===== src/rtl/pipeline_types.sv =====
// Shared pipeline types: request edge pairs and the signal_driver FSM state set.
package pipeline_types;

    typedef struct packed {
        logic rising;
        logic falling;
    } edges_t;

    // Bit 1 of the encoding is the output level, bit 0 marks a hold window.
    typedef enum logic [1:0] {
        LOW_STABLE  = 2'b00,
        LOW_HOLD    = 2'b01,
        HIGH_STABLE = 2'b10,
        HIGH_HOLD   = 2'b11
    } driver_state_t;

    localparam driver_state_t DRIVER_STATE_RESET = LOW_STABLE;

    function automatic driver_state_t driver_reset_state(input logic level);
        return level ? HIGH_STABLE : DRIVER_STATE_RESET;
    endfunction

endpackage


===== src/rtl/hold_timer.sv =====
// Minimum-hold countdown: loads MIN_HOLD_CYCLES-1, decrements to zero and then stays there.
module hold_timer #(
    parameter int MIN_HOLD_CYCLES = 5
) (
    input  logic i_clk,
    input  logic i_reset_n,
    input  logic i_load,
    output logic o_zero
);

    localparam int CW = $clog2(MIN_HOLD_CYCLES);
    localparam logic [CW-1:0] LOAD_VAL = CW'(MIN_HOLD_CYCLES - 1);

    logic [CW-1:0] count;

    always_ff @(posedge i_clk or negedge i_reset_n) begin
        if (!i_reset_n) begin
            count <= '0;
        end else if (i_load) begin
            count <= LOAD_VAL;
        end else if (count != '0) begin
            count <= count - CW'(1);
        end
    end

    assign o_zero = (count == '0);

endmodule


===== src/rtl/signal_driver.sv =====
// Glitch-free level driver with a minimum hold per level and illegal-request reporting.
// Optional feature macro: SIGNAL_DRIVER_PENDING_EN (one-deep pending request during holds).
module signal_driver
    import pipeline_types::*;
#(
    parameter int   MIN_HOLD_CYCLES = 5,
    parameter logic RESET_LEVEL     = 1'b0
) (
    input  logic   i_clk,
    input  logic   i_reset_n,
    input  edges_t i_edges,
    output logic   o_signal,
    output logic   o_busy,
    output logic   o_dropped
);

    driver_state_t state;
    driver_state_t state_next;
    logic          sig_next;
    logic          drop_next;
    logic          load;
    logic          timer_zero;
    logic          conflict;
    logic          opposite;
    logic          same;

`ifdef SIGNAL_DRIVER_PENDING_EN
    logic pending;
    logic pending_next;
`endif

    assign conflict = i_edges.rising & i_edges.falling;
    assign opposite = o_signal ? (i_edges.falling & ~i_edges.rising)
                               : (i_edges.rising & ~i_edges.falling);
    assign same     = o_signal ? (i_edges.rising & ~i_edges.falling)
                               : (i_edges.falling & ~i_edges.rising);

    always_comb begin
        state_next = state;
        sig_next   = o_signal;
        drop_next  = conflict;
        load       = 1'b0;
`ifdef SIGNAL_DRIVER_PENDING_EN
        pending_next = pending;
`endif
        case (state)
            LOW_STABLE, HIGH_STABLE: begin
                if (opposite) begin
                    state_next = o_signal ? LOW_HOLD : HIGH_HOLD;
                    sig_next   = ~o_signal;
                    load       = 1'b1;
                end
            end
            LOW_HOLD, HIGH_HOLD: begin
`ifdef SIGNAL_DRIVER_PENDING_EN
                // A request arriving on the expiry cycle is merged before the decision.
                if (opposite) begin
                    pending_next = 1'b1;
                end else if (same) begin
                    pending_next = 1'b0;
                end
                if (timer_zero) begin
                    if (pending_next) begin
                        state_next = (state == LOW_HOLD) ? HIGH_HOLD : LOW_HOLD;
                        sig_next   = ~o_signal;
                        load       = 1'b1;
                    end else begin
                        state_next = (state == LOW_HOLD) ? LOW_STABLE : HIGH_STABLE;
                    end
                    pending_next = 1'b0;
                end
`else
                drop_next = conflict | opposite;
                if (timer_zero) begin
                    state_next = (state == LOW_HOLD) ? LOW_STABLE : HIGH_STABLE;
                end
`endif
            end
            default: begin
                state_next = driver_reset_state(RESET_LEVEL);
            end
        endcase
    end

    always_ff @(posedge i_clk or negedge i_reset_n) begin
        if (!i_reset_n) begin
            state     <= driver_reset_state(RESET_LEVEL);
            o_signal  <= RESET_LEVEL;
            o_dropped <= 1'b0;
        end else begin
            state     <= state_next;
            o_signal  <= sig_next;
            o_dropped <= drop_next;
        end
    end

`ifdef SIGNAL_DRIVER_PENDING_EN
    always_ff @(posedge i_clk or negedge i_reset_n) begin
        if (!i_reset_n) begin
            pending <= 1'b0;
        end else begin
            pending <= pending_next;
        end
    end
`endif

    assign o_busy = (state == LOW_HOLD) || (state == HIGH_HOLD);

    hold_timer #(
        .MIN_HOLD_CYCLES(MIN_HOLD_CYCLES)
    ) u_hold_timer (
        .i_clk    (i_clk),
        .i_reset_n(i_reset_n),
        .i_load   (load),
        .o_zero   (timer_zero)
    );

endmodule


===== config.mk =====
export PLATFORM = ihp-sg13g2
export DESIGN_NAME = signal_driver
export DESIGN_NICKNAME = d
export VERILOG_FILES = /design/src/rtl/pipeline_types.sv /design/src/rtl/hold_timer.sv /design/src/rtl/signal_driver.sv
export SDC_FILE = /design/constraint.sdc
export NUM_CORES = 1
export LEC_CHECK = 0
export CAP_MARGIN = 15
export CORE_AREA = 18 18 81 84
export CTS_CLUSTER_SIZE = 6
export DETAILED_ROUTE_END_ITERATION = 10
export DIE_AREA = 0 0 99 102
export DONT_BUFFER_PORTS = 1
export GPL_TIMING_DRIVEN = 0
export PLACE_DENSITY = 0.31
export SLEW_MARGIN = 15
export SYNTH_ARGS = -nofsm -noshare
export SYNTH_HDL_FRONTEND = slang
export SYNTH_HIERARCHICAL = 1
export SYNTH_SLANG_ARGS = --single-unit

===== constraint.sdc =====
create_clock -name i_clk -period 1.01 [get_ports i_clk]
set_input_delay 0.0505 -clock i_clk [delete_from_list [all_inputs] [get_ports i_clk]]
set_output_delay 0.0505 -clock i_clk [all_outputs]
set_load 0.1 [all_outputs]

-- Word-level counts from Yosys, hierarchy flattened
Cells that the tools add are included.
- flip-flop bits (word level): 7
- bits in latches: 0
- memory bits (writable): 0
- memory bits (read-only): 0
- input bits: 4
- output and inout port bits: 3
- logic and storage cells: 37
- memories: 0
- add/subtract/negate cells: 1
- $mul: 0
- divide/modulo/power cells: 0
- order comparisons: 0
- equal/unequal tests: 5
- shift operators: 0
- mux-type cells: 11
- bitwise logic cells: 7
- reductions and logical operators: 9
- operators with widths (kind ; count):
    $mux W2 ; 4
    $mux W3 ; 2
    $eq A2 B2 Y1 const B ; 2
    $mux W1 ; 4
    $ne A2 B2 Y1 const B ; 2
    $pmux W2 S2 ; 1
    $reduce_and A2 Y1 ; 2
    $reduce_or A2 Y1 ; 2
    $and A1 B1 Y1 ; 3
    $logic_not A3 Y1 ; 1
    $not A1 Y1 ; 3
    $reduce_bool A3 Y1 ; 1
    $sub A3 B1 Y3 const B ; 1
    $eq A2 B1 Y1 const B ; 1
    $logic_not A2 Y1 ; 1
    $reduce_bool A2 Y1 ; 1
    $logic_or A1 B1 Y1 ; 1
    $or A1 B1 Y1 ; 1

-- Longest topological paths before layout
- depth in word-level cells: 6
- depth in mapped cells: 5
- mapped depth without buffers: 5

-- Hierarchy
Netlist, hierarchy kept.
- by module, submodules not included (module ; times used ; cells each ; area each (um^2) ; sequential area each (um^2)):
    signal_driver ; 1 ; 18 ; 283.0 ; 147.0
    hold_timer ; 1 ; 11 ; 225.0 ; 147.0

-- Worst setup path before layout
No wires, ideal clock.
- path kind: register to register
- start: reg o_signal
- end: reg u_hold_timer.count[1]
- setup time: 122 ps
- data arrival time: 1019 ps
- required time: 888 ps
- setup slack: -131 ps
- cell stages (with the launch flop): 6
- buffers on the path: 0
- clock period less this slack: 1141 ps
- cell sequence: dfrbpq_1 nand2_1 mux2_1 nor2_1 nand2b_1 o21ai_1
- cells in the longest elaborated chain, start to end: 4
- elaborated cells on any way between the ends: 5
- classes of those cells: mux: 4; reduce/logical: 1
- RTL lines (what ; line ; RTL):
    from (decl) ; signal_driver.sv:12 ; output logic o_signal,
    from (signal assigned) ; signal_driver.sv:92 ; o_signal <= sig_next;
    $mux W1 * ; signal_driver.sv:33 ; assign opposite = o_signal ? (i_edges.falling & ~i_edges.rising)
    $mux W1 * ; signal_driver.sv:48 ; if (opposite) begin
    $mux W1 * ; signal_driver.sv:46 ; case (state)
    named net load ; signal_driver.sv:21 ; logic load;
    $mux W3 / $reduce_bool A2 Y1 (equally long branches) ; - ;
    to (signal assigned) ; hold_timer.sv:22 ; count <= count - CW'(1);
    to (decl) ; hold_timer.sv:14 ; logic [CW-1:0] count;
Mark *: on every way through the listed nets, which the timed path passes. The rest lies on a longest branch.
A chain may end at the register's enable or synchronous reset.

-- Final worst setup path
Same ends and word-level chain as after synthesis.

==> metrics.txt <==
run status completed; xor and xnor fraction of the mapped netlist area 0; fin crit share 0.9792; Die Height 102 um; All-Layer GR Usage 0.01512; vias in the first global route 240; Via density 5.889; CP Class flip-flop to flip-flop; r2r worst-path depth 5; area grow syn2layout 16.79%; worst slew pin tran 0.4281 ns; DRT iter0 DRCs 12; top cells by area, synth dfrbpq_1, o21ai_1, nor2_1; RSZ-0062 raised after global routing true; CORE AREA 4010 um^2; Syn Area/Cell 17.52 um^2; Fmax achieved 1011 MHz; Max Cap Viol 0; Clk Tree Root Cell buf_2; CTS clock-pin slew for the worst setup and hold paths 0.04 ns; share of cells above drive strength 1 0.2222; number of H-tree levels 1; GRT Residual Overflow 0; post-synth top area share 0.5786; Max IR drop VDD 5.946 mV; final non-filler cell total 36; Seq/Total Area, Yosys 0.5786; Core Rows 17; TAP cells 0; post-synthesis simple-gate area fraction 0.2214; placed insts 29; RR Endpoint u_hold_timer/count[1]; Yosys top cell by area dfrbpq_1; n_diodes 0; Compound-Gate Fraction of Synth Area 0.1429; hold path startpoint i_edges[1]; CTS Buffer Depth 2; Static Leak 0.2145 uW; Final Max Tran Viols 0; largest net degree at the start of global routing 8; worst rel slew slack 0.8293; worst-skew pair later-pin latency 0.15 ns; pwr dens 1707 nW/um^2; Worst Path Arrival 1.01 ns; Setup-failing EPs final 0; Post-Route WL 959 um; DR WL Metal4 0 um; Design Power 1013 uW; Worst Hold Depth 2; Final Hold Viols 0; max-fanout violation count 0; FF+latch count, synth 6; Worst Skew 0.005848 ns; main combinational cell family by area after synthesis simple AND/OR/NAND/NOR gates; Initial Utilization 0.1267; pre-CTS setup slack -0.05764 ns; post-synthesis mux area share 0.03571; Via Count 212; routed len/inst 26.64 um; Final min period 0.9890 ns; PnR worst setup slack 0.02097 ns; Metal3 WL 498 um; Unique masters post-synth 14; layout net count 41; first-pass GRT wire length 1461 um; Worst Hold End o_dropped; die area 10100 um^2; Reg2Reg Setup Slack 0.02 ns; Ys Warns 4; most frequent cells in the layout o21ai_1, dfrbpq_1, buf_2; Mapped Cells 29; startpoint types flip-flop; # DRC 0; crit-path max FO 6; initial antenna violation count 0; WL Metal2 460 um; CTS Sinks 6; CTS tree done; post-detail-place hpwl 745.6 um; class of the worst hold path input pin to flip-flop; I/O pins 7; Crit. End Element flip-flop; Syn Nets 33; CP required 1.03 ns; commonest non-fill, non-tap cell in the layout o21ai_1; ANT nets after route 0; Post-Syn Area 508.0 um^2; reg2reg start o_signal; GPL Wtd Cong 0.5013; total CTS buffers 3; DRT Pass-1 Iters 3; Die W 99 um; PortBufs 0
==> synthesized netlist by cell type <==
| cell type | number |
|---|---|
| inv_1 | 2 |
| a21oi_2 | 1 |
| mux2_1 | 1 |
| nor3_1 | 2 |
| nand2b_1 | 1 |
| nand3b_1 | 1 |
| nand2_1 | 2 |
| and2_1 | 1 |
| a21o_1 | 1 |
| or2_1 | 2 |
| nor2_1 | 3 |
| nor2b_1 | 1 |
| o21ai_1 | 5 |
| dfrbpq_1 | 6 |
==> kinds of logic (layout without fill, tap and decap cells) <==
logic type,count (synthesis),count (layout)
flip-flops,6,6
AND/OR/NAND/NOR,13,13
AO/OA/AOI/OAI,7,7
buffers and inverters,2,9
multiplexers,1,1
==> flip-flops by register name (all words and copies together) (netlist names) <==
register	count
o_dropped	1
o_signal	1
state	1
u_hold_timer/count	3
==> worst max-delay path by stage <==
stage / to / slack (ns) / startpoint / cells after the start
finish: u_hold_timer/count[1] / 0.02 / o_signal / 5
global route: u_hold_timer/count[1] / -0.04 / o_signal / 5
CTS: u_hold_timer/count[1] / 0.004 / o_signal / 5
detailed placement: u_hold_timer/count[1] / -0.06 / o_signal / 5
global placement: u_hold_timer/count[1] / -0.01 / o_signal / 5
floorplan: u_hold_timer/count[1] / 0.05 / o_signal / 5
==> worst max-delay path, stage by stage, from the launching register on <==
cell,delay (ns)
dfrbpq_2,0.36
or2_1,0.15
mux2_1,0.12
nor2_2,0.06
nand3b_1,0.13
o21ai_1,0.05
==> power by group <==
part | internal (uW) | switching (uW)
registers | 467 | 243
logic | 96.2 | 81.3
clock network | 69.4 | 55.7
==> routing by layer <==
metal   share of wire  GRT usage  vias up
Metal1              -          -      115
Metal5              0          0        -
Metal3           0.52    0.03270        0
Metal4              0          0        0
Metal2           0.48    0.02680       97
==> stage by stage <==
step                      hold slack [ns]  TNS [ns]  utilization  area, um^2
after global placement             0.1508  -0.01372       0.1271       509.8
after detailed placement           0.1522  -0.05764       0.1271       509.8
final                            0.007431         0       0.1480       593.3
after floorplan                    0.1475         0            -       509.8
after global routing             0.007372  -0.04012       0.1480       593.3
after CTS                        0.001167         0       0.1412       566.1
==> what timing repair did <==
item,CTS,global route
setup buffers,0,1
hold buffers,1,1
hold endpoints to repair,3,3
endpoints found under the setup margin,2,1
pin swaps,0,1
resized for setup,2,1
==> cell type report <==
type	instances	area (um^2)
Timing Repair Buffer	3	39.92
Inverter	2	10.89
Fill cell	302	3417
Multi-Input combinational cell	21	210.5
Clock buffer	4	34.47
Sequential cell	6	297.6
No activity file was read; power rests on OpenSTA's default activity.
